This design was run with a modified .lib file in place of the original IHP SG13G2 PDK's. Gate delays, capacitances and power were changed (see the excerpt below), so these are not the results of the original IHP SG13G2. The PDK's .lef, .gds and wire RC files are unchanged.

File: config.mk
export PLATFORM = ihp-sg13g2
export DESIGN_NAME = fetch
export DESIGN_NICKNAME = d
export VERILOG_FILES = /design/src/rtl/fetch.sv
export SDC_FILE = /design/constraint.sdc
export NUM_CORES = 1
export LEC_CHECK = 0
export ABC_AREA = 0
export BUFFER_PORTS_ARGS = -buffer_cell sg13g2_buf_2
export CORE_AREA = 18 18 128 240
export CTS_BUF_LIST = sg13g2_buf_4
export CTS_CLUSTER_DIAMETER = 100
export DETAILED_ROUTE_END_ITERATION = 8
export DIE_AREA = 0 0 146 258
export LIB_FILES = /design/modified/sg13g2_stdcell_typ_1p20V_25C.lib
export PLACE_DENSITY = 0.5
export SETUP_SLACK_MARGIN = 0.1
export SYNTH_ARGS = -nofsm -noshare
export SYNTH_HDL_FRONTEND = slang
export SYNTH_SLANG_ARGS = --single-unit
File: constraint.sdc
create_clock -name clk -period 1.55 [get_ports clk]
set_input_delay 0.0775 -clock clk [delete_from_list [all_inputs] [get_ports clk]]
set_output_delay 0.0775 -clock clk [all_outputs]
set_load 0.01 [all_outputs]
File: src/rtl/fetch.sv
// ---------------------------------------------------------------------------
// fetch -- instruction fetch stage of the sm83 core (directly upstream of decode)
//
// Owns the program counter and issues single-byte reads on the memory bus.
// Each opcode byte is handed to decode/control through a valid/ready handshake.
// The stage tracks the CB-prefix state and fetches 1-2 immediate bytes when
// decode asks for them. It also handles branch redirects and HALT.
//
// Parameters
//   RESET_PC       PC value loaded on reset (boot ROM entry)
//
// Ports
//   clk            core clock, all state changes on the rising edge
//   rst            synchronous reset, active-high
//   mem_addr       read address (equals PC while mem_rd_req=1)
//   mem_rd_req     read request, held until mem_rd_ack
//   mem_rd_ack     read complete; mem_rd_data is valid in this cycle
//   mem_rd_data    read data
//   o_instr        opcode byte presented to decode
//   o_instr_valid  o_instr valid, held until consumed
//   i_instr_ready  consumer accepts o_instr (valid && ready = consume)
//   o_op_pc        address o_instr was fetched from
//   o_is_instr16   o_instr is the byte following a CB prefix
//   i_is_instr16   decode: the current o_instr is the CB prefix
//   i_imm_len      immediates to fetch after this opcode (0..2), taken on consume
//   o_imm          immediate: byte0 in [7:0], byte1 in [15:8] (0 when len=1)
//   o_imm_valid    o_imm complete, held until i_imm_ready
//   i_imm_ready    consumer accepts o_imm
//   i_halt         consumed opcode is HALT, taken on consume
//   i_wake         interrupt pending, leaves HALTED
//   i_redirect     load PC from i_redirect_pc and flush the stage (top priority)
//   i_redirect_pc  branch/call/ret/rst/interrupt target
//   o_halted       stage is halted
// ---------------------------------------------------------------------------
module fetch #(
  parameter logic [15:0] RESET_PC = 16'h0000
) (
  input  logic        clk,
  input  logic        rst,
  output logic [15:0] mem_addr,
  output logic        mem_rd_req,
  input  logic        mem_rd_ack,
  input  logic [7:0]  mem_rd_data,
  output logic [7:0]  o_instr,
  output logic        o_instr_valid,
  input  logic        i_instr_ready,
  output logic [15:0] o_op_pc,
  output logic        o_is_instr16,
  input  logic        i_is_instr16,
  input  logic [1:0]  i_imm_len,
  output logic [15:0] o_imm,
  output logic        o_imm_valid,
  input  logic        i_imm_ready,
  input  logic        i_halt,
  input  logic        i_wake,
  input  logic        i_redirect,
  input  logic [15:0] i_redirect_pc,
  output logic        o_halted
);

  typedef enum logic [2:0] {
    S_FETCH_OP,
    S_HOLD_OP,
    S_FETCH_IMM_LO,
    S_FETCH_IMM_HI,
    S_HOLD_IMM,
    S_HALTED
  } state_t;

  state_t      r_state;
  state_t      w_state_nxt;

  logic [15:0] r_pc;
  logic        r_boot;
  logic [7:0]  r_instr;
  logic        r_instr_valid;
  logic [15:0] r_op_pc;
  logic        r_is_instr16;
  logic [15:0] r_imm;
  logic        r_imm_valid;
  logic [1:0]  r_imm_len;

  logic        w_fetch_state;
  logic        w_rd_req;
  logic        w_ack;
  logic        w_consume;
  logic        w_imm_take;

  // The request is held low for the single cycle following reset. An ack that
  // belongs to a read aborted by reset can still arrive in that cycle. The
  // ack is then ignored because it is gated with the request.
  assign w_fetch_state = (r_state == S_FETCH_OP) ||
                         (r_state == S_FETCH_IMM_LO) ||
                         (r_state == S_FETCH_IMM_HI);
  assign w_rd_req      = w_fetch_state && !r_boot;
  assign w_ack         = w_rd_req && mem_rd_ack;
  assign w_consume     = (r_state == S_HOLD_OP) && r_instr_valid && i_instr_ready;
  assign w_imm_take    = (r_state == S_HOLD_IMM) && r_imm_valid && i_imm_ready;

  assign mem_addr      = r_pc;
  assign mem_rd_req    = w_rd_req;
  assign o_instr       = r_instr;
  assign o_instr_valid = r_instr_valid;
  assign o_op_pc       = r_op_pc;
  assign o_is_instr16  = r_is_instr16;
  assign o_imm         = r_imm;
  assign o_imm_valid   = r_imm_valid;
  assign o_halted      = (r_state == S_HALTED);

  always_ff @(posedge clk) begin
    if (rst) begin
      r_state <= S_FETCH_OP;
    end else begin
      r_state <= w_state_nxt;
    end
  end

  always_comb begin
    w_state_nxt = r_state;
    case (r_state)
      S_FETCH_OP: begin
        if (w_ack) begin
          w_state_nxt = S_HOLD_OP;
        end
      end
      S_HOLD_OP: begin
        if (w_consume) begin
          if (i_is_instr16) begin
            w_state_nxt = S_FETCH_OP;
          end else if (i_imm_len != 2'd0) begin
            w_state_nxt = S_FETCH_IMM_LO;
          end else if (i_halt) begin
            w_state_nxt = S_HALTED;
          end else begin
            w_state_nxt = S_FETCH_OP;
          end
        end
      end
      S_FETCH_IMM_LO: begin
        if (w_ack) begin
          w_state_nxt = (r_imm_len == 2'd1) ? S_HOLD_IMM : S_FETCH_IMM_HI;
        end
      end
      S_FETCH_IMM_HI: begin
        if (w_ack) begin
          w_state_nxt = S_HOLD_IMM;
        end
      end
      S_HOLD_IMM: begin
        if (w_imm_take) begin
          w_state_nxt = S_FETCH_OP;
        end
      end
      S_HALTED: begin
        if (i_wake) begin
          w_state_nxt = S_FETCH_OP;
        end
      end
      default: w_state_nxt = S_FETCH_OP;
    endcase
    // A redirect overrides every other event, including a halt.
    if (i_redirect) begin
      w_state_nxt = S_FETCH_OP;
    end
  end

  always_ff @(posedge clk) begin
    if (rst) begin
      r_pc          <= RESET_PC;
      r_boot        <= 1'b1;
      r_instr       <= '0;
      r_instr_valid <= 1'b0;
      r_op_pc       <= '0;
      r_is_instr16  <= 1'b0;
      r_imm         <= '0;
      r_imm_valid   <= 1'b0;
      r_imm_len     <= '0;
    end else begin
      r_boot <= 1'b0;
      if (i_redirect) begin
        // A read completing in this cycle is dropped. A consume in this cycle
        // still retires the byte, but its immediate and halt requests are lost.
        r_pc          <= i_redirect_pc;
        r_instr_valid <= 1'b0;
        r_imm_valid   <= 1'b0;
        r_is_instr16  <= 1'b0;
      end else begin
        case (r_state)
          S_FETCH_OP: begin
            if (w_ack) begin
              r_instr       <= mem_rd_data;
              r_op_pc       <= r_pc;
              r_pc          <= r_pc + 16'd1;
              r_instr_valid <= 1'b1;
            end
          end
          S_HOLD_OP: begin
            if (w_consume) begin
              r_instr_valid <= 1'b0;
              // Set when the consumed byte is the CB prefix. Cleared when the
              // consumed byte was itself presented as a CB suffix.
              r_is_instr16  <= i_is_instr16;
              if (!i_is_instr16 && (i_imm_len != 2'd0)) begin
                r_imm_len <= i_imm_len;
              end
            end
          end
          S_FETCH_IMM_LO: begin
            if (w_ack) begin
              r_imm[7:0] <= mem_rd_data;
              r_pc       <= r_pc + 16'd1;
              if (r_imm_len == 2'd1) begin
                r_imm[15:8] <= '0;
                r_imm_valid <= 1'b1;
              end
            end
          end
          S_FETCH_IMM_HI: begin
            if (w_ack) begin
              r_imm[15:8] <= mem_rd_data;
              r_pc        <= r_pc + 16'd1;
              r_imm_valid <= 1'b1;
            end
          end
          S_HOLD_IMM: begin
            if (w_imm_take) begin
              r_imm_valid <= 1'b0;
            end
          end
          default: ;
        endcase
      end
    end
  end

endmodule

File: ihp-sg13g2_excerpts/config.mk
# From ihp-sg13g2/config.mk (excerpt)
# A value set with ?= is a default, which the design's own settings replace.
export DONT_USE_CELLS += \
sg13g2_lgcp_1 \
sg13g2_sighold \
sg13g2_slgcp_1 \
sg13g2_dfrbp_2
export MIN_ROUTING_LAYER    ?= Metal2
export MAX_ROUTING_LAYER    ?= Metal5
File: ihp-sg13g2_excerpts/tech.lef
# From ihp-sg13g2/lef/sg13g2_tech.lef (excerpt)
LAYER Metal2
  TYPE ROUTING ;
  DIRECTION VERTICAL ;
  PITCH 0.48 ;
  WIDTH 0.20 ;
END Metal2
LAYER Metal3
  TYPE ROUTING ;
  DIRECTION HORIZONTAL ;
  PITCH 0.42 ;
  WIDTH 0.20 ;
END Metal3
LAYER Metal4
  TYPE ROUTING ;
  DIRECTION VERTICAL ;
  PITCH 0.48 ;
  WIDTH 0.20 ;
END Metal4
LAYER Metal5
  TYPE ROUTING ;
  DIRECTION HORIZONTAL ;
  PITCH 0.42 ;
  WIDTH 0.20 ;
END Metal5
# From ihp-sg13g2/lef/sg13g2_stdcell.lef (excerpt)
SITE CoreSite
  CLASS CORE ;
  SIZE 0.48 BY 3.78 ;
END CoreSite
File: ihp-sg13g2_excerpts/setRC.tcl
# From ihp-sg13g2/setRC.tcl (excerpt)
# Resistance in kohm and capacitance in pF, per um of wire. Final timing uses extracted values instead.
set_layer_rc -layer Metal2 -resistance 2.53519E-03 -capacitance 1.69121E-04
set_layer_rc -layer Metal3 -resistance 1.54329E-03 -capacitance 1.82832E-04
set_layer_rc -layer Metal4 -resistance 6.31424E-04 -capacitance 1.66454E-04
set_layer_rc -layer Metal5 -resistance 6.84051E-04 -capacitance 8.57431E-05
set_wire_rc -signal -resistance 2.07259E-03 -capacitance 1.73072E-04
set_wire_rc -clock -resistance 2.48603E-03 -capacitance 1.44812E-04
File: ihp-sg13g2_excerpts/modified/cells.lib
/* modified .lib (not the original values) */
/* An excerpt, not the whole library; the values are the modified ones that the flow read. Cells:
   for some kinds of gate, the type with the most instances after synthesis (run 1). Some cells of
   the worst setup path after layout (run 1) are included. Delay tables are given for some arcs of
   that path, cut to the rows and columns near its slews and loads. The other tables are samples,
   cut to their first index points. Other cells, attributes and tables are omitted. */
/* /design/modified/sg13g2_stdcell_typ_1p20V_25C.lib (modified) */
library (sg13g2_stdcell_typ_1p20V_25C) {
  delay_model : table_lookup;
  capacitive_load_unit (1,pf);
  leakage_power_unit : "1pW";
  time_unit : "1ns";
  voltage_unit : "1V";
  nom_voltage : 1.2;
  power_lut_template (POWER_7x7ds1) {
    variable_1 : input_transition_time;
    variable_2 : total_output_net_capacitance;
  }
  lu_table_template (TIMING_DELAY_7x7ds1) {
    variable_1 : input_net_transition;
    variable_2 : total_output_net_capacitance;
  }
  power_lut_template (passive_POWER_7x1ds1) {
    variable_1 : input_transition_time;
  }
  cell (sg13g2_a21oi_1) {
    area : 9.072;
    cell_leakage_power : 167.136;
    pin (Y) {
      direction : "output";
      function : "!((A1*A2)+B1)";
      internal_power () {
        related_pin : "B1";
        rise_power (POWER_7x7ds1) {
          index_1 ("0.0186, 0.0966, 0.174");
          index_2 ("0.001, 0.0234");
          values ( \
            "0.00176382, 0.00211574", \
            "0.00171707, 0.00192001", \
            "0.00183819, 0.0018598" \
          );
        }
      }
    }
    pin (A1) {
      direction : "input";
      capacitance : 0.00394824;
      rise_capacitance : 0.00391156;
      fall_capacitance : 0.00398492;
    }
    pin (A2) {
      direction : "input";
      capacitance : 0.00399483;
      rise_capacitance : 0.00405552;
      fall_capacitance : 0.00393414;
    }
    pin (B1) {
      direction : "input";
      capacitance : 0.00377056;
      rise_capacitance : 0.00386293;
      fall_capacitance : 0.0036782;
    }
  }
  cell (sg13g2_a21oi_2) {
    area : 14.5152;
    pin (Y) {
      direction : "output";
      function : "!((A1*A2)+B1)";
      timing () {
        related_pin : "A1";
        timing_sense : negative_unate;
        timing_type : combinational;
        cell_fall (TIMING_DELAY_7x7ds1) {
          index_1 ("0.0186, 0.0966");
          index_2 ("0.001, 0.0468");
          values ( \
            "0.0415087, 0.153673", \
            "0.0732825, 0.202009" \
          );
        }
      }
    }
    pin (A1) {
      direction : "input";
      capacitance : 0.00761508;
      rise_capacitance : 0.00754312;
      fall_capacitance : 0.00768703;
    }
    pin (A2) {
      direction : "input";
      capacitance : 0.00796517;
      rise_capacitance : 0.00808448;
      fall_capacitance : 0.00784585;
    }
    pin (B1) {
      direction : "input";
      capacitance : 0.00738854;
      rise_capacitance : 0.00757396;
      fall_capacitance : 0.00720311;
    }
  }
  cell (sg13g2_and2_1) {
    area : 9.072;
    cell_leakage_power : 129.353;
    pin (X) {
      direction : "output";
      function : "(A*B)";
      timing () {
        related_pin : "A";
        timing_sense : positive_unate;
        timing_type : combinational;
        cell_rise (TIMING_DELAY_7x7ds1) {
          index_1 ("0.0186, 0.0966");
          index_2 ("0.001, 0.0234, 0.039");
          values ( \
            "0.0722643, 0.147239, 0.194876", \
            "0.107351, 0.183387, 0.23094" \
          );
        }
      }
    }
    pin (A) {
      direction : "input";
      capacitance : 0.00325448;
      rise_capacitance : 0.00325679;
      fall_capacitance : 0.00325215;
    }
    pin (B) {
      direction : "input";
      capacitance : 0.00324623;
      rise_capacitance : 0.00331456;
      fall_capacitance : 0.00317791;
    }
  }
  cell (sg13g2_buf_1) {
    area : 7.2576;
    cell_leakage_power : 170.991;
    pin (X) {
      direction : "output";
      function : "A";
    }
    pin (A) {
      direction : "input";
      capacitance : 0.00221812;
      rise_capacitance : 0.00224688;
      fall_capacitance : 0.00218937;
    }
  }
  cell (sg13g2_buf_8) {
    area : 23.5872;
    pin (X) {
      direction : "output";
      function : "A";
      timing () {
        related_pin : "A";
        timing_sense : positive_unate;
        timing_type : combinational;
        cell_fall (TIMING_DELAY_7x7ds1) {
          index_1 ("0.0966, 0.174");
          index_2 ("0.001, 0.1872");
          values ( \
            "0.139275, 0.232062", \
            "0.173662, 0.269457" \
          );
        }
      }
    }
    pin (A) {
      direction : "input";
      capacitance : 0.00839446;
      rise_capacitance : 0.00853467;
      fall_capacitance : 0.00825427;
    }
  }
  cell (sg13g2_dfrbpq_1) {
    area : 48.9888;
    cell_leakage_power : 520.726;
    pin (Q) {
      direction : "output";
      function : "IQ";
    }
    pin (CLK) {
      direction : "input";
      capacitance : 0.00293586;
      rise_capacitance : 0.00314751;
      fall_capacitance : 0.00268893;
      internal_power () {
        rise_power (passive_POWER_7x1ds1) {
          index_1 ("0.0186, 0.0966, 0.174");
          values ( \
            "0.00961072, 0.00927463, 0.0092976" \
          );
        }
      }
    }
    pin (D) {
      direction : "input";
      capacitance : 0.0015048;
      rise_capacitance : 0.0014941;
      fall_capacitance : 0.0015155;
    }
    pin (RESET_B) {
      direction : "input";
      capacitance : 0.00539186;
      rise_capacitance : 0.00540239;
      fall_capacitance : 0.00538308;
    }
    ff (IQ,IQN) {
      clear : "RESET_B'";
      clocked_on : "CLK";
      next_state : "D";
    }
  }
  cell (sg13g2_dfrbpq_2) {
    area : 50.8032;
    pin (Q) {
      direction : "output";
      function : "IQ";
      timing () {
        related_pin : "CLK";
        timing_sense : non_unate;
        timing_type : rising_edge;
        cell_fall (TIMING_DELAY_7x7ds1) {
          index_1 ("0.0186, 0.0966");
          index_2 ("0.001, 0.0468, 0.078");
          values ( \
            "0.186812, 0.256669, 0.295935", \
            "0.228898, 0.298675, 0.337984" \
          );
        }
      }
    }
    pin (CLK) {
      direction : "input";
      capacitance : 0.0029458;
      rise_capacitance : 0.00315781;
      fall_capacitance : 0.00269845;
    }
    pin (D) {
      direction : "input";
      capacitance : 0.00150868;
      rise_capacitance : 0.00149813;
      fall_capacitance : 0.00151923;
    }
    pin (RESET_B) {
      direction : "input";
      capacitance : 0.00543856;
      rise_capacitance : 0.00544954;
      fall_capacitance : 0.00542942;
    }
    ff (IQ,IQN) {
      clear : "RESET_B'";
      clocked_on : "CLK";
      next_state : "D";
    }
  }
  cell (sg13g2_inv_1) {
    area : 5.4432;
    cell_leakage_power : 94.5048;
    pin (Y) {
      direction : "output";
      function : "!(A)";
      timing () {
        related_pin : "A";
        timing_sense : negative_unate;
        timing_type : combinational;
        cell_rise (TIMING_DELAY_7x7ds1) {
          index_1 ("0.0186, 0.0966");
          index_2 ("0.001, 0.0234, 0.039");
          values ( \
            "0.0318753, 0.13159, 0.198612", \
            "0.0617418, 0.197437, 0.26713" \
          );
        }
      }
    }
    pin (A) {
      direction : "input";
      capacitance : 0.00275275;
      rise_capacitance : 0.00280243;
      fall_capacitance : 0.00270308;
    }
  }
  cell (sg13g2_mux2_1) {
    area : 18.144;
    cell_leakage_power : 480.361;
    pin (X) {
      direction : "output";
      function : "(!S*A0)+(S*A1)";
      timing () {
        related_pin : "A0";
        timing_sense : positive_unate;
        timing_type : combinational;
        cell_rise (TIMING_DELAY_7x7ds1) {
          index_1 ("0.0186, 0.0966, 0.174");
          index_2 ("0.001, 0.0234");
          values ( \
            "0.12753, 0.241528", \
            "0.184858, 0.299392", \
            "0.223868, 0.339844" \
          );
        }
      }
    }
    pin (A0) {
      direction : "input";
      capacitance : 0.00350349;
      rise_capacitance : 0.00355699;
      fall_capacitance : 0.00344998;
    }
    pin (A1) {
      direction : "input";
      capacitance : 0.00363461;
      rise_capacitance : 0.00368789;
      fall_capacitance : 0.00358132;
    }
    pin (S) {
      direction : "input";
      capacitance : 0.00636339;
      rise_capacitance : 0.0064217;
      fall_capacitance : 0.00630508;
    }
  }
  cell (sg13g2_nand2_1) {
    area : 7.2576;
    cell_leakage_power : 79.6207;
    pin (Y) {
      direction : "output";
      function : "!(A*B)";
      internal_power () {
        related_pin : "B";
        rise_power (POWER_7x7ds1) {
          index_1 ("0.0186, 0.0966");
          index_2 ("0.001, 0.0234");
          values ( \
            "0.00205242, 0.00220766", \
            "0.00189191, 0.00206443" \
          );
        }
      }
    }
    pin (A) {
      direction : "input";
      capacitance : 0.00305909;
      rise_capacitance : 0.0031033;
      fall_capacitance : 0.00301487;
    }
    pin (B) {
      direction : "input";
      capacitance : 0.00315681;
      rise_capacitance : 0.00328179;
      fall_capacitance : 0.00303181;
    }
  }
  cell (sg13g2_nand2_2) {
    area : 10.8864;
    pin (Y) {
      direction : "output";
      function : "!(A*B)";
      timing () {
        related_pin : "B";
        timing_sense : negative_unate;
        timing_type : combinational;
        cell_rise (TIMING_DELAY_7x7ds1) {
          index_1 ("0.0186, 0.0966, 0.174");
          index_2 ("0.001, 0.0468");
          values ( \
            "0.0356884, 0.130971", \
            "0.0707204, 0.193581", \
            "0.0887391, 0.243667" \
          );
        }
      }
    }
    pin (A) {
      direction : "input";
      capacitance : 0.00592712;
      rise_capacitance : 0.00602527;
      fall_capacitance : 0.00582897;
    }
    pin (B) {
      direction : "input";
      capacitance : 0.00605592;
      rise_capacitance : 0.00630945;
      fall_capacitance : 0.00580239;
    }
  }
  cell (sg13g2_nor2_1) {
    area : 7.2576;
    cell_leakage_power : 126.873;
    pin (Y) {
      direction : "output";
      function : "!(A+B)";
    }
    pin (A) {
      direction : "input";
      capacitance : 0.00422655;
      rise_capacitance : 0.00418693;
      fall_capacitance : 0.00426616;
    }
    pin (B) {
      direction : "input";
      capacitance : 0.00405749;
      rise_capacitance : 0.00415995;
      fall_capacitance : 0.00395502;
    }
  }
  cell (sg13g2_nor3_2) {
    area : 16.3296;
    pin (Y) {
      direction : "output";
      function : "!(A+B+C)";
      timing () {
        related_pin : "B";
        timing_sense : negative_unate;
        timing_type : combinational;
        cell_rise (TIMING_DELAY_7x7ds1) {
          index_1 ("0.0966, 0.174");
          index_2 ("0.001, 0.0468");
          values ( \
            "0.104415, 0.349231", \
            "0.121452, 0.37987" \
          );
        }
      }
    }
    pin (A) {
      direction : "input";
      capacitance : 0.00800597;
      rise_capacitance : 0.00791453;
      fall_capacitance : 0.0080974;
    }
    pin (B) {
      direction : "input";
      capacitance : 0.007995;
      rise_capacitance : 0.00799271;
      fall_capacitance : 0.00799728;
    }
    pin (C) {
      direction : "input";
      capacitance : 0.00774487;
      rise_capacitance : 0.00798298;
      fall_capacitance : 0.00750675;
    }
  }
  cell (sg13g2_o21ai_1) {
    area : 9.072;
    cell_leakage_power : 125.374;
    pin (Y) {
      direction : "output";
      function : "!((A1+A2)*B1)";
      timing () {
        related_pin : "A1";
        timing_sense : negative_unate;
        timing_type : combinational;
        cell_rise (TIMING_DELAY_7x7ds1) {
          index_1 ("0.0186, 0.0966, 0.174");
          index_2 ("0.001, 0.0234, 0.039");
          values ( \
            "0.0648363, 0.216918, 0.321054", \
            "0.0924879, 0.248351, 0.352762", \
            "0.110467, 0.275252, 0.380045" \
          );
        }
      }
    }
    pin (A1) {
      direction : "input";
      capacitance : 0.00364127;
      rise_capacitance : 0.00374131;
      fall_capacitance : 0.00354123;
    }
    pin (A2) {
      direction : "input";
      capacitance : 0.00360785;
      rise_capacitance : 0.00380974;
      fall_capacitance : 0.00340595;
    }
    pin (B1) {
      direction : "input";
      capacitance : 0.0034664;
      rise_capacitance : 0.00356359;
      fall_capacitance : 0.00336921;
    }
  }
  cell (sg13g2_or2_1) {
    area : 9.072;
    cell_leakage_power : 148.215;
    pin (X) {
      direction : "output";
      function : "(A+B)";
      timing () {
        related_pin : "A";
        timing_sense : positive_unate;
        timing_type : combinational;
        cell_rise (TIMING_DELAY_7x7ds1) {
          index_1 ("0.0186, 0.0966");
          index_2 ("0.001, 0.0234");
          values ( \
            "0.0603124, 0.130905", \
            "0.100078, 0.17123" \
          );
        }
      }
    }
    pin (A) {
      direction : "input";
      capacitance : 0.00249344;
      rise_capacitance : 0.00248389;
      fall_capacitance : 0.00250297;
    }
    pin (B) {
      direction : "input";
      capacitance : 0.00232009;
      rise_capacitance : 0.00237245;
      fall_capacitance : 0.00226772;
    }
  }
  cell (sg13g2_tiehi) {
    area : 7.2576;
    cell_leakage_power : 59.8081;
    pin (L_HI) {
      direction : "output";
      function : "1";
    }
  }
  cell (sg13g2_xnor2_1) {
    area : 14.5152;
    cell_leakage_power : 319.418;
    pin (Y) {
      direction : "output";
      function : "!(A^B)";
      timing () {
        related_pin : "A";
        timing_sense : non_unate;
        timing_type : combinational;
        cell_rise (TIMING_DELAY_7x7ds1) {
          index_1 ("0.0186, 0.0966");
          index_2 ("0.001, 0.0234");
          values ( \
            "0.0587478, 0.201328", \
            "0.0884928, 0.23607" \
          );
        }
      }
    }
    pin (A) {
      direction : "input";
      capacitance : 0.00668993;
      rise_capacitance : 0.00672943;
      fall_capacitance : 0.00665043;
    }
    pin (B) {
      direction : "input";
      capacitance : 0.00605509;
      rise_capacitance : 0.00608044;
      fall_capacitance : 0.00602974;
    }
  }
}
The following results are with the modified .lib, not the original.
# The excerpt's cells in the synthesized netlist (run 1)
# synth_cells_by_type
lib_cell	n	total_area_um2
nand2_1	74	537.1
dfrbpq_1	65	3184.3
a21oi_1	60	544.3
o21ai_1	15	136.1
nor2_1	12	87.1
buf_1	11	79.8
inv_1	11	59.9
xnor2_1	8	116.1
or2_1	7	63.5
and2_1	5	45.4
mux2_1	2	36.3
nor3_2	2	32.7
buf_8	1	23.6
nand2_2	1	10.9
tiehi	1	7.3
other types (17)	89	948.9
all cells	364	5913.1

# Cell delays on the worst setup path of the routed design (run 1)
# With extracted wires. A load is pins plus wire; the timer also models wire resistance, so a delay can differ from the table's value at that load.
# layout_launch
kind	register -> register
launch_clk_at_ns	0.4258
# layout_path_arcs
lib_cell	arc	edges	wire_delay_in_ns	input_transition_ns	fanout	output_load_pF	cell_delay_ns
dfrbpq_2	CLK->Q	rise->fall	0.0000	0.0641	3	0.0152	0.2329
nand2b_2	A_N->Y	fall->fall	0.0002	0.0406	2	0.0220	0.2068
nor3_2	B->Y	fall->rise	0.0002	0.1174	3	0.0143	0.1808
buf_2	A->X	rise->rise	0.0001	0.1490	2	0.0114	0.1755
nand2b_2	B->Y	rise->fall	0.0001	0.0543	3	0.0179	0.1130
buf_8	A->X	fall->fall	0.0003	0.0993	4	0.0629	0.1706
buf_16	A->X	fall->fall	0.0014	0.0554	5	0.0372	0.1210
nand2_2	B->Y	fall->rise	0.0006	0.0332	1	0.0116	0.0654
a21oi_2	A1->Y	rise->fall	0.0002	0.0552	1	0.0034	0.0626
# layout_path_end
arrival_ns	1.7574
required_ns	1.8278
setup_slack_ns	0.0704

The following results are with the modified .lib, not the original.
==> results of run 1 <==
-- cells by family (layout without fill, tap and decap cells) --
group	after synthesis	count (layout)	share of synthesized area [%]
and+or+nand+nor	168	168	24.5
xor gates and xnor gates	12	12	2.95
other	1	65	0.123
muxes	2	2	0.614
buffers and inverters	34	232	4.91
AOI/OAI and AO/OA	82	82	13.1
DFF	65	65	53.9
-- power groups by stage --
stage | registers (mW) | logic [mW] | clock network (mW)
2_1_floorplan | 2.07 | 0.124 | 0
4_1_cts | 2.03 | 0.285 | 0.794
5_1_grt | 2.03 | 0.346 | 0.875
3_5_place_dp | 2.07 | 0.238 | 0
3_3_place_gp | 2.07 | 0.238 | 0
6_report | 2.03 | 0.311 | 0.764
-- flip-flops by register name (all words and copies together) (netlist names) --
| signal | count |
|---|---|
| o_instr_valid | 1 |
| r_boot | 1 |
| mem_addr | 16 |
| r_state | 3 |
| r_imm_len | 2 |
| o_is_instr16 | 1 |
| o_imm | 16 |
| o_instr | 8 |
| o_op_pc | 16 |
| o_imm_valid | 1 |
-- cell type report --
type / instances / area share (%)
Timing Repair Buffer: 189 / 24.2
Sequential cell: 65 / 36.0
Clock buffer: 17 / 2.79
Multi-Input combinational cell: 264 / 30.0
Clock inverter: 15 / 0.922
Tie cell: 65 / 5.33
Inverter: 11 / 0.676
-- cell usage in the layout (no fill, tap or decap), drive strengths merged, types with 5 or more instances in the layout --
master and n:
a21oi 60, and2 5, buf 179, dfrbpq 65, dlygate4sd3 27, inv 26, nand2 75, nand2b 14
nand3 23, nor2 12, nor2b 8, nor3 11, nor4 7, o21ai 15, or2 7, tiehi 65
xnor2 8
-- worst register-to-register path, stage by stage, from the launching register on --
cell and delay, ns:
dfrbpq_2 0.23, nand2b_2 0.21, nor3_2 0.18, buf_2 0.18
nand2b_2 0.11, buf_8 0.17, buf_16 0.12, nand2_2 0.07
a21oi_2 0.06
-- metrics by stage --
step / setup WS [ns] / area (sq um)
floorplan: 0.0955 / 6380
global placement: -0.0620 / 7430
detailed placement: -0.0788 / 7430
CTS: 0.0620 / 8450
global route: -0.0222 / 8860
finish: 0.0704 / 8860
-- routing by layer --
layer / up-vias / global-route usage (%)
Metal1: 1738 / -
Metal2: 1421 / 12.3
Metal3: 19 / 9.64
Metal4: 0 / 0
Metal5: - / 0
-- path summary, 6_finish.rpt --
kind	end	slack, ns	start
max	o_instr[4]	0.07	r_boot
min	o_instr_valid	0.06	i_instr_ready
max reg2reg	o_instr[4]	0.07	r_boot
min reg2reg	o_instr[5]	0.36	o_instr[5]
-- timing repair --
| action | 4_1_cts | 5_1_grt |
|---|---|---|
| pin swaps | 7 | 31 |
| endpoints found under the setup margin | 60 | 59 |
| gates resized for setup | 39 | 53 |
| cloned | 0 | 0 |
| setup buffers | 7 | 8 |
| hold buffers | 27 | 0 |
| endpoints found under the hold margin | 42 | 0 |
==> flow_results.xml, run 1 <==
<?xml version="1.0" encoding="UTF-8"?>
<metrics>
  <group name="global_routing">
    <metric name="number_of_antenna_violations_at_the_first_check_in_global_routing" unit="">0</metric>
    <metric name="grt_start_max_net_pins" unit="">17</metric>
    <metric name="number_of_global_route_vias_before_repair" unit="">3437</metric>
    <metric name="globalRoute.totalOverflow" unit="">0</metric>
    <metric name="total_grt_usage" unit="%">5.40</metric>
    <metric name="global_route_wire_length_before_repair" unit="um">22200</metric>
  </group>
  <group name="final_layout">
    <metric name="post-route-util" unit="%">36.9</metric>
    <metric name="inserted_diodes" unit="">0</metric>
    <metric name="fin_nets" unit="">648</metric>
    <metric name="layout.cells.non_filler" unit="">626</metric>
    <metric name="area.growth.synth_to_final" unit="%">49.8</metric>
    <metric name="drive_gt1_share" unit="%">32.9</metric>
    <metric name="fillCellCount" unit="">1595</metric>
    <metric name="sequential_cell_area" unit="sq um">3190</metric>
    <metric name="multi_input_area" unit="sq um">2660</metric>
  </group>
  <group name="route">
    <metric name="wl_metal2" unit="um">7040</metric>
    <metric name="drt.antenna.violating_nets" unit="">0</metric>
    <metric name="route.vias.total" unit="">3178</metric>
    <metric name="count_of_routing_violations_after_the_opening_detailed_route_iteration" unit="">94</metric>
    <metric name="route.detailed.wl_per_inst" unit="um">23.4</metric>
    <metric name="postRouteWirelength" unit="um">14700</metric>
    <metric name="top_layer" unit="">Metal4</metric>
    <metric name="metal3_wirelength" unit="um">7580</metric>
    <metric name="dr.pass1.iters" unit="">4</metric>
    <metric name="drc" unit="">0</metric>
    <metric name="metal4_wirelength" unit="um">62</metric>
    <metric name="post_drt_via_cell_ratio" unit="">5.08</metric>
  </group>
  <group name="synth">
    <metric name="yosys.cell_types.count" unit="">32</metric>
    <metric name="synth-seq-area-share" unit="%">53.9</metric>
    <metric name="synthMostInstantiatedCell" unit="">nand2_1</metric>
    <metric name="flop_and_latch_count_out_of_synthesis" unit="">65</metric>
    <metric name="synthesis.area" unit="sq um">5910</metric>
    <metric name="post-synth-top-area-cell" unit="">dfrbpq_1</metric>
    <metric name="synth_cells" unit="">364</metric>
    <metric name="netlist_top_cells_count" unit="">nand2_1 (74), dfrbpq_1 (65), a21oi_1 (60), nand3_1 (23), o21ai_1 (15)</metric>
    <metric name="synthTopCellsByArea" unit="">dfrbpq_1 (54%), a21oi_1 (9.2%), nand2_1 (9.1%)</metric>
    <metric name="postSynth.topFlopCell" unit="">dfrbpq_1</metric>
    <metric name="synthesis.yosys.warnings" unit="">1</metric>
    <metric name="synth.avg_cell_area" unit="sq um">16.2</metric>
    <metric name="yosys_top_cell_area_share" unit="%">53.9</metric>
  </group>
  <group name="power_and_ir_drop">
    <metric name="internal_power" unit="mW">2.46</metric>
    <metric name="fraction_of_power_consumed_by_combinational_cells" unit="%">10.0</metric>
    <metric name="static-leakage-power" unit="nW">1050</metric>
    <metric name="power.clock.fraction" unit="%">24.6</metric>
    <metric name="pwr_density_cell" unit="nW/um^2">351</metric>
    <metric name="sw_frac_of_total" unit="%">21.0</metric>
    <metric name="power" unit="mW">3.11</metric>
    <metric name="switchingPower" unit="mW">0.653</metric>
    <metric name="vdd.ir_drop.worst" unit="mV">5.87</metric>
    <metric name="sequentialPowerShare" unit="%">65.4</metric>
  </group>
  <group name="timing">
    <metric name="min_period_over_period" unit="%">95.5</metric>
    <metric name="timing.setup.tns" unit="ns">0</metric>
    <metric name="rsz0062_at_grt" unit="">true</metric>
    <metric name="fmax" unit="MHz">676</metric>
    <metric name="final.hold.worst_slack" unit="ns">0.0592</metric>
    <metric name="finalClockSkew" unit="ns">0.00608</metric>
    <metric name="final_hold_viol_count" unit="">0</metric>
    <metric name="worst_margin_pin_slew" unit="ns">0.383</metric>
    <metric name="post-route-min-period" unit="ns">1.48</metric>
    <metric name="fanout_violations" unit="">1</metric>
    <metric name="timing_max_transition_violations_final" unit="">0</metric>
    <metric name="final-setup-viol-count" unit="">0</metric>
    <metric name="maxSlewHeadroom" unit="%">84.7</metric>
  </group>
  <group name="flow_run">
    <metric name="drv_cap" unit="">0</metric>
  </group>
  <group name="place">
    <metric name="place.gp.congestion" unit="">0.523</metric>
    <metric name="numPlacedInstances" unit="">552</metric>
    <metric name="post-dp-hpwl" unit="um">11400</metric>
    <metric name="numPortBuffers" unit="">95</metric>
  </group>
  <group name="cts">
    <metric name="ctsLongestPathBuffers" unit="">2</metric>
    <metric name="tritoncts.num_buffers" unit="">17</metric>
    <metric name="htree_levels" unit="">4</metric>
    <metric name="clkTransAtPathRegs" unit="ns">0.06</metric>
    <metric name="clock_tree_from_tritoncts" unit="">built</metric>
    <metric name="clock_latency" unit="ns">0.43</metric>
    <metric name="cts_root_buf" unit="">buf_4</metric>
    <metric name="clock_sink_count" unit="">65</metric>
  </group>
  <group name="floorplanning">
    <metric name="num_rows" unit="">58</metric>
    <metric name="io_pins" unit="">96</metric>
    <metric name="dieArea" unit="sq um">37700</metric>
    <metric name="tapCellCount" unit="">0</metric>
    <metric name="initial_standard_cell_utilization_of_the_core" unit="%">24.6</metric>
    <metric name="die-width" unit="um">146</metric>
    <metric name="core" unit="sq um">24000</metric>
    <metric name="die_height" unit="um">258</metric>
  </group>
  <group name="setup_path">
    <metric name="critical_path.n_buffers_inverters" unit="">3</metric>
    <metric name="end_kind" unit="">register</metric>
    <metric name="critPathArrivalTime" unit="ns">1.76</metric>
    <metric name="cpLargestDelayFamily" unit="">simple AND/OR/NAND/NOR gates</metric>
    <metric name="timing.critical_path.mode_cell" unit="">nand2b_2</metric>
    <metric name="rr_worst_depth" unit="">8</metric>
    <metric name="worst_path_largest_cell_delay" unit="ns">0.23</metric>
    <metric name="startpoint_type" unit="">register</metric>
    <metric name="cp_cell_sequence" unit="">nand2b_2 -&gt; nor3_2 -&gt; buf_2 -&gt; nand2b_2 -&gt; buf_8 -&gt; buf_16 -&gt; nand2_2 -&gt; a21oi_2</metric>
    <metric name="worst_ep_required_time" unit="ns">1.83</metric>
    <metric name="cp_num_cells" unit="">8</metric>
    <metric name="worst_path_slowest_cell" unit="">dfrbpq_2</metric>
    <metric name="critPathKind" unit="">register to register</metric>
    <metric name="critical_path.max_fanout" unit="">5</metric>
  </group>
  <group name="outcome">
    <metric name="violations_in_the_final_reports" unit="">fanout limit</metric>
    <metric name="run_status" unit="">finished with violations</metric>
  </group>
  <group name="worst_hold_path">
    <metric name="hold_depth" unit="">5</metric>
    <metric name="min_path_type" unit="">primary input to register</metric>
  </group>
</metrics>
(Power assumes the default switching activity.)
==> run 2: changes to the inputs <==
==> constraint.sdc (replaced) <==
create_clock -name clk -period 1.55 [get_ports clk]
set_input_delay 0.31 -clock clk [delete_from_list [all_inputs] [get_ports clk]]
set_output_delay 0.31 -clock clk [all_outputs]
set_load 0.01 [all_outputs]
The following results are with the modified .lib, not the original.
==> run 2 against run 1 <==
  * The flow finishes with violations (fanout limit, setup timing)
  * Clock skew is essentially flat
  * Core utilization shrank 0.75 points
  * Combinational power shrank 5%
  * Critical path type is now register to output port
  * Largest power group unchanged
==> flow_results.xml, run 2 (same netlist as run 1, synthesis figures left out) <==
<?xml version="1.0" encoding="UTF-8"?>
<metrics>
  <group name="outcome">
    <metric name="run_status" unit="">finished with violations</metric>
    <metric name="violations_in_the_final_reports" unit="">fanout limit, setup timing</metric>
  </group>
  <group name="cts">
    <metric name="clkTransAtPathRegs" unit="ns">0.07</metric>
    <metric name="htree_levels" unit="">4</metric>
    <metric name="cts_root_buf" unit="">buf_4</metric>
    <metric name="post_cts_hold_buffer_count" unit="">0</metric>
    <metric name="tritoncts.num_buffers" unit="">17</metric>
    <metric name="clock_tree_from_tritoncts" unit="">built</metric>
    <metric name="clock_latency" unit="ns">0.43</metric>
    <metric name="clock_sink_count" unit="">65</metric>
    <metric name="ctsLongestPathBuffers" unit="">2</metric>
  </group>
  <group name="place">
    <metric name="postPlaceCellArea" unit="sq um">7480</metric>
    <metric name="numPortBuffers" unit="">95</metric>
    <metric name="post-dp-hpwl" unit="um">11300</metric>
    <metric name="place.gp.congestion" unit="">0.533</metric>
    <metric name="numPlacedInstances" unit="">553</metric>
  </group>
  <group name="global_routing">
    <metric name="global_route_wire_length_before_repair" unit="um">22100</metric>
    <metric name="number_of_antenna_violations_at_the_first_check_in_global_routing" unit="">0</metric>
    <metric name="total_grt_usage" unit="%">5.40</metric>
    <metric name="grt_start_max_net_pins" unit="">17</metric>
    <metric name="number_of_global_route_vias_before_repair" unit="">3357</metric>
    <metric name="globalRoute.totalOverflow" unit="">0</metric>
  </group>
  <group name="floorplanning">
    <metric name="die_height" unit="um">258</metric>
    <metric name="dieArea" unit="sq um">37700</metric>
    <metric name="io_pins" unit="">96</metric>
    <metric name="num_rows" unit="">58</metric>
    <metric name="core" unit="sq um">24000</metric>
    <metric name="die-width" unit="um">146</metric>
    <metric name="initial_standard_cell_utilization_of_the_core" unit="%">24.6</metric>
    <metric name="tapCellCount" unit="">0</metric>
  </group>
  <group name="setup_path">
    <metric name="r2r-start" unit="">r_state[2]</metric>
    <metric name="worst_ep_required_time" unit="ns">1.24</metric>
    <metric name="rr_worst_depth" unit="">7</metric>
    <metric name="end_kind" unit="">output port</metric>
    <metric name="critPathArrivalTime" unit="ns">1.24</metric>
    <metric name="startpoint_type" unit="">register</metric>
    <metric name="critical_path.max_fanout" unit="">2</metric>
    <metric name="critPathKind" unit="">register to output port</metric>
    <metric name="timing.reg2reg.setup_slack" unit="ns">0.01</metric>
    <metric name="crit-reg2reg-capture" unit="">o_imm[12]</metric>
  </group>
  <group name="route">
    <metric name="drc" unit="">0</metric>
    <metric name="route.detailed.wl_per_inst" unit="um">24.0</metric>
    <metric name="route.vias.total" unit="">3117</metric>
    <metric name="metal4_wirelength" unit="um">77</metric>
    <metric name="top_layer" unit="">Metal4</metric>
    <metric name="drt.antenna.violating_nets" unit="">0</metric>
    <metric name="postRouteWirelength" unit="um">14800</metric>
    <metric name="post_drt_via_cell_ratio" unit="">5.05</metric>
    <metric name="count_of_routing_violations_after_the_opening_detailed_route_iteration" unit="">78</metric>
    <metric name="dr.pass1.iters" unit="">4</metric>
    <metric name="metal3_wirelength" unit="um">7780</metric>
    <metric name="wl_metal2" unit="um">6930</metric>
  </group>
  <group name="final_layout">
    <metric name="finalInstanceArea" unit="sq um">8680</metric>
    <metric name="sequential_cell_area" unit="sq um">3190</metric>
    <metric name="drive_gt1_share" unit="%">38.2</metric>
    <metric name="layout.cells.non_filler" unit="">617</metric>
    <metric name="fillCellCount" unit="">1626</metric>
    <metric name="fin_nets" unit="">639</metric>
    <metric name="inserted_diodes" unit="">0</metric>
    <metric name="mostFrequentLayoutCell" unit="">buf_2</metric>
    <metric name="post-route-util" unit="%">36.2</metric>
    <metric name="layout_common_cells" unit="">buf_2 (115), tiehi (65), dfrbpq_1 (61)</metric>
    <metric name="multi_input_area" unit="sq um">2780</metric>
    <metric name="area.growth.synth_to_final" unit="%">46.8</metric>
  </group>
  <group name="timing">
    <metric name="final_hold_viol_count" unit="">0</metric>
    <metric name="maxSlewHeadroom" unit="%">85.0</metric>
    <metric name="layout_setup_ws" unit="ns">-0.00115</metric>
    <metric name="min_period_over_period" unit="%">100</metric>
    <metric name="timing.setup.tns" unit="ns">-0.00115</metric>
    <metric name="fmax" unit="MHz">645</metric>
    <metric name="finalClockSkew" unit="ns">0.00594</metric>
    <metric name="post-route-min-period" unit="ns">1.55</metric>
    <metric name="rsz0062_at_grt" unit="">true</metric>
    <metric name="timing_max_transition_violations_final" unit="">0</metric>
    <metric name="fanout_violations" unit="">1</metric>
    <metric name="final-setup-viol-count" unit="">1</metric>
    <metric name="worst_margin_pin_slew" unit="ns">0.376</metric>
  </group>
  <group name="power_and_ir_drop">
    <metric name="static-leakage-power" unit="nW">1050</metric>
    <metric name="vdd.ir_drop.worst" unit="mV">7.62</metric>
    <metric name="power" unit="mW">3.08</metric>
    <metric name="pwr_density_cell" unit="nW/um^2">355</metric>
  </group>
  <group name="flow_run">
    <metric name="drv_cap" unit="">0</metric>
  </group>
  <group name="worst_hold_path">
    <metric name="min_from" unit="">i_redirect_pc[10]</metric>
    <metric name="min_path_type" unit="">primary input to register</metric>
    <metric name="hold_depth" unit="">3</metric>
    <metric name="hold_path_end" unit="">mem_addr[10]</metric>
  </group>
</metrics>
## run 2: changes by cell type in the layout (fill, tap and decap cells not counted), sizes merged
cell	change
buf	+18
dlygate4sd3	-27
## run 2: metrics by stage
stage	hold WS, ns	setup slack (ns)
after CTS	0.104	-0.0306
after global routing	0.0748	-0.101
after global placement	0.352	-0.147
after floorplan	0.346	0.0642
after detailed placement	0.357	-0.125
final	0.112	-0.00115
## run 2: per-layer routing
layer | vias to the layer above | GRT usage (%)
Metal1 | 1722 | -
Metal5 | - | 0
Metal4 | 0 | 0.0125
Metal2 | 1372 | 11.6
Metal3 | 23 | 10.1
## run 2: final cells by class
type | count | share of cell area (%)
Clock inverter | 15 | 0.941
Timing Repair Buffer | 180 | 21.2
Inverter | 11 | 0.753
Multi-Input combinational cell | 264 | 32.0
Clock buffer | 17 | 2.84
Sequential cell | 65 | 36.8
Tie cell | 65 | 5.44
## run 2: how the worst max path moves through the flow
stage,start,to,slack [ns],cells after the start
2_1_floorplan,mem_rd_ack,o_imm[10],0.06,7
3_3_place_gp,mem_rd_ack,mem_addr[11],-0.15,7
3_5_place_dp,mem_rd_ack,mem_addr[11],-0.12,7
4_1_cts,r_state[2],o_halted,-0.03,5
5_1_grt,r_state[2],o_halted,-0.10,5
6_report,r_state[2],o_halted,-0.001,5
## run 2: repair_timing
action	4_1_cts	5_1_grt
pin swaps	28	32
gates resized for setup	66	45
setup buffers	15	17
setup endpoints to repair	52	64
## run 2: worst max-delay path: stages, from the launching register on
cell and delay (ns):
dfrbpq_2 0.25, buf_8 0.12, nor2b_2 0.12, buf_2 0.12, and2_1 0.10, buf_2 0.11
## run 2: power breakdown
part | switching, mW | total [mW] | internal [mW]
sequential | 0.0279 | 2.03 | 2.00
clock | 0.438 | 0.757 | 0.318
combinational | 0.183 | 0.295 | 0.113
==> run 3: changes to the inputs <==
--- a/config.mk
+++ b/config.mk
@@ -6,6 +6,7 @@
 export NUM_CORES = 1
 export LEC_CHECK = 0
 export ABC_AREA = 0
+export ABC_CLOCK_PERIOD_IN_PS = 1350
 export BUFFER_PORTS_ARGS = -buffer_cell sg13g2_buf_2
 export CORE_AREA = 18 18 128 240
 export CTS_BUF_LIST = sg13g2_buf_4
==> constraint.sdc (replaced) <==
create_clock -name clk -period 1.35 [get_ports clk]
set_input_delay 0.27 -clock clk [delete_from_list [all_inputs] [get_ports clk]]
set_output_delay 0.27 -clock clk [all_outputs]
set_load 0.01 [all_outputs]
The following results are with the modified .lib, not the original.
==> run 3 against run 2 <==
  * The flow still finishes with violations (fanout limit, setup timing)
  * Hold slack worse by 0.060 ns
  * Global-route usage up 0.53 points
  * Via count up 5.5%
  * Critical path depth up 1
  * Non-clock buffer count up 36
  * Routed wire length up 6.7%
  * Sequential share of layout area down 3.3 points
  * Count of clock-buffer cells in the layout unchanged
  * Critical path type unchanged
  * Sequential power up 15%
  * Register-to-register slack worse by 0.22 ns
  * Clock power up 19%
  * Combinational power up 46%
==> flow_results.xml, run 3 (same netlist as run 1, synthesis figures left out) <==
<?xml version="1.0" encoding="UTF-8"?>
<metrics>
  <group name="outcome">
    <metric name="run_status" unit="">finished with violations</metric>
    <metric name="violations_in_the_final_reports" unit="">fanout limit, setup timing</metric>
  </group>
  <group name="timing">
    <metric name="fanout_violations" unit="">1</metric>
    <metric name="post-route-min-period" unit="ns">1.59</metric>
    <metric name="rsz0062_at_grt" unit="">true</metric>
    <metric name="finalClockSkew" unit="ns">0.0117</metric>
    <metric name="worst_margin_pin_slew" unit="ns">0.364</metric>
    <metric name="maxSlewHeadroom" unit="%">85.5</metric>
    <metric name="min_period_over_period" unit="%">118</metric>
    <metric name="fmax" unit="MHz">630</metric>
    <metric name="layout_setup_ws" unit="ns">-0.238</metric>
    <metric name="final_hold_viol_count" unit="">0</metric>
    <metric name="timing_max_transition_violations_final" unit="">0</metric>
    <metric name="final-setup-viol-count" unit="">64</metric>
  </group>
  <group name="power_and_ir_drop">
    <metric name="sequentialPowerShare" unit="%">63.7</metric>
    <metric name="internal_power" unit="mW">2.86</metric>
    <metric name="switchingPower" unit="mW">0.804</metric>
    <metric name="power.clock.fraction" unit="%">24.5</metric>
    <metric name="vdd.ir_drop.worst" unit="mV">7.98</metric>
    <metric name="static-leakage-power" unit="nW">1030</metric>
    <metric name="pwr_density_cell" unit="nW/um^2">382</metric>
    <metric name="sw_frac_of_total" unit="%">21.9</metric>
    <metric name="fraction_of_power_consumed_by_combinational_cells" unit="%">11.7</metric>
  </group>
  <group name="setup_path">
    <metric name="rr_worst_depth" unit="">8</metric>
    <metric name="worst_path_slowest_cell" unit="">dfrbpq_2</metric>
    <metric name="critPathArrivalTime" unit="ns">1.32</metric>
    <metric name="cpLargestDelayFamily" unit="">buffers and inverters</metric>
    <metric name="cp_num_cells" unit="">6</metric>
    <metric name="startpoint_type" unit="">register</metric>
    <metric name="crit-reg2reg-capture" unit="">mem_addr[7]</metric>
    <metric name="cp_cell_sequence" unit="">buf_8 -&gt; buf_8 -&gt; nor2b_2 -&gt; buf_2 -&gt; and2_1 -&gt; buf_2</metric>
    <metric name="critPathKind" unit="">register to output port</metric>
    <metric name="worst_path_largest_cell_delay" unit="ns">0.25</metric>
    <metric name="worst_ep_required_time" unit="ns">1.08</metric>
    <metric name="critical_path.max_fanout" unit="">4</metric>
    <metric name="r2r-start" unit="">r_boot</metric>
    <metric name="critical_path.n_buffers_inverters" unit="">4</metric>
    <metric name="end_kind" unit="">output port</metric>
    <metric name="critPathCapture" unit="">o_halted</metric>
    <metric name="timing.reg2reg.setup_slack" unit="ns">-0.21</metric>
    <metric name="critical_path.startpoint" unit="">r_state[1]</metric>
  </group>
  <group name="floorplanning">
    <metric name="die-width" unit="um">146</metric>
    <metric name="io_pins" unit="">96</metric>
    <metric name="tapCellCount" unit="">0</metric>
    <metric name="dieArea" unit="sq um">37700</metric>
    <metric name="core" unit="sq um">24000</metric>
    <metric name="die_height" unit="um">258</metric>
    <metric name="initial_standard_cell_utilization_of_the_core" unit="%">24.6</metric>
    <metric name="num_rows" unit="">58</metric>
  </group>
  <group name="global_routing">
    <metric name="grt_start_max_net_pins" unit="">17</metric>
    <metric name="global_route_wire_length_before_repair" unit="um">24000</metric>
    <metric name="number_of_global_route_vias_before_repair" unit="">3491</metric>
    <metric name="number_of_antenna_violations_at_the_first_check_in_global_routing" unit="">0</metric>
    <metric name="total_grt_usage" unit="%">5.92</metric>
    <metric name="globalRoute.totalOverflow" unit="">0</metric>
  </group>
  <group name="worst_hold_path">
    <metric name="min_from" unit="">i_redirect_pc[10]</metric>
    <metric name="min_path_type" unit="">primary input to register</metric>
  </group>
  <group name="cts">
    <metric name="clock_sink_count" unit="">65</metric>
    <metric name="ctsLongestPathBuffers" unit="">2</metric>
    <metric name="clkTransAtPathRegs" unit="ns">0.07</metric>
    <metric name="htree_levels" unit="">4</metric>
    <metric name="tritoncts.num_buffers" unit="">17</metric>
    <metric name="clock_tree_from_tritoncts" unit="">built</metric>
    <metric name="clock_latency" unit="ns">0.44</metric>
    <metric name="cts_root_buf" unit="">buf_4</metric>
  </group>
  <group name="place">
    <metric name="numPlacedInstances" unit="">581</metric>
    <metric name="numPortBuffers" unit="">95</metric>
    <metric name="post-dp-hpwl" unit="um">12000</metric>
    <metric name="place_worst_setup_slack" unit="ns">-0.362</metric>
    <metric name="place.gp.congestion" unit="">0.531</metric>
  </group>
  <group name="final_layout">
    <metric name="area.growth.synth_to_final" unit="%">62.6</metric>
    <metric name="post-route-util" unit="%">40.1</metric>
    <metric name="inserted_diodes" unit="">0</metric>
    <metric name="fin_nets" unit="">675</metric>
    <metric name="mostFrequentLayoutCell" unit="">buf_2</metric>
    <metric name="layout.cells.non_filler" unit="">653</metric>
    <metric name="drive_gt1_share" unit="%">47.0</metric>
    <metric name="layout_common_cells" unit="">buf_2 (113), tiehi (65), nand2_2 (56)</metric>
  </group>
  <group name="route">
    <metric name="post_drt_via_cell_ratio" unit="">5.04</metric>
    <metric name="postRouteWirelength" unit="um">15800</metric>
    <metric name="count_of_routing_violations_after_the_opening_detailed_route_iteration" unit="">100</metric>
    <metric name="metal4_wirelength" unit="um">108</metric>
    <metric name="route.detailed.wl_per_inst" unit="um">24.2</metric>
    <metric name="wl_metal2" unit="um">7560</metric>
    <metric name="drt.antenna.violating_nets" unit="">0</metric>
    <metric name="dr.pass1.iters" unit="">4</metric>
    <metric name="drc" unit="">0</metric>
    <metric name="route.vias.total" unit="">3289</metric>
    <metric name="metal3_wirelength" unit="um">8110</metric>
  </group>
  <group name="flow_run">
    <metric name="drv_cap" unit="">0</metric>
  </group>
</metrics>
-- run 3: metal layers --
metal   part of all wire [%]  GRT usage [%]  up-vias
Metal5                     0              0        -
Metal4                  0.68              0        0
Metal3                    51           10.5       28
Metal2                    48           13.5     1466
Metal1                     -              -     1795
-- run 3: metrics by stage --
| step | setup TNS, ns | instance area, sq um | power, mW | hold WS, ns |
|---|---|---|---|---|
| floorplan | -3.15 | 6580 | 2.54 | 0.306 |
| global placement | -9.88 | 7870 | 2.68 | 0.338 |
| detailed placement | -11.19 | 7870 | 2.68 | 0.346 |
| CTS | -6.58 | 9200 | 3.65 | 0.0455 |
| global route | -15.98 | 9610 | 3.84 | 0.0269 |
| finish | -9.36 | 9610 | 3.67 | 0.0521 |
-- run 3: power by group through the flow --
stage / Combinational [mW] / Sequential [mW] / Clock [mW]
CTS: 0.393 / 2.33 / 0.926
floorplan: 0.155 / 2.38 / 0
global route: 0.474 / 2.34 / 1.02
global placement: 0.308 / 2.37 / 0
detailed placement: 0.309 / 2.37 / 0
finish: 0.431 / 2.34 / 0.900
-- run 3: cell type report --
class                      count  area [sq um]
clock buffer                  17           247
inverter                      11          59.9
sequential                    65          3220
clock inverter                15          81.6
fill                        1553         14400
tie                           65           472
multi-input combinational    264          2910
timing repair buffer         216          2630
-- run 3: how the worst min path moves through the flow --
stage	end	slack, ns	depth (start not counted)
finish	mem_addr[10]	0.05	3
global placement	o_instr[2]	0.34	2
global route	mem_addr[10]	0.03	3
detailed placement	o_instr[1]	0.35	2
floorplan	r_boot	0.31	0
CTS	mem_addr[10]	0.05	3
-- run 3: worst min-delay path, delay by kind of cell --
family	cells	cell delay [ns]
simple gates	1	0.07
buf+inv	1	0.08
compound gates	1	0.04
-- run 3: timing repair --
item	CTS	global route
gates cloned	0	0
hold buffers	0	0
setup buffers	27	17
resized for setup	123	56
endpoints found under the setup margin	78	80
pin swaps	82	32
endpoints found under the hold margin	0	0
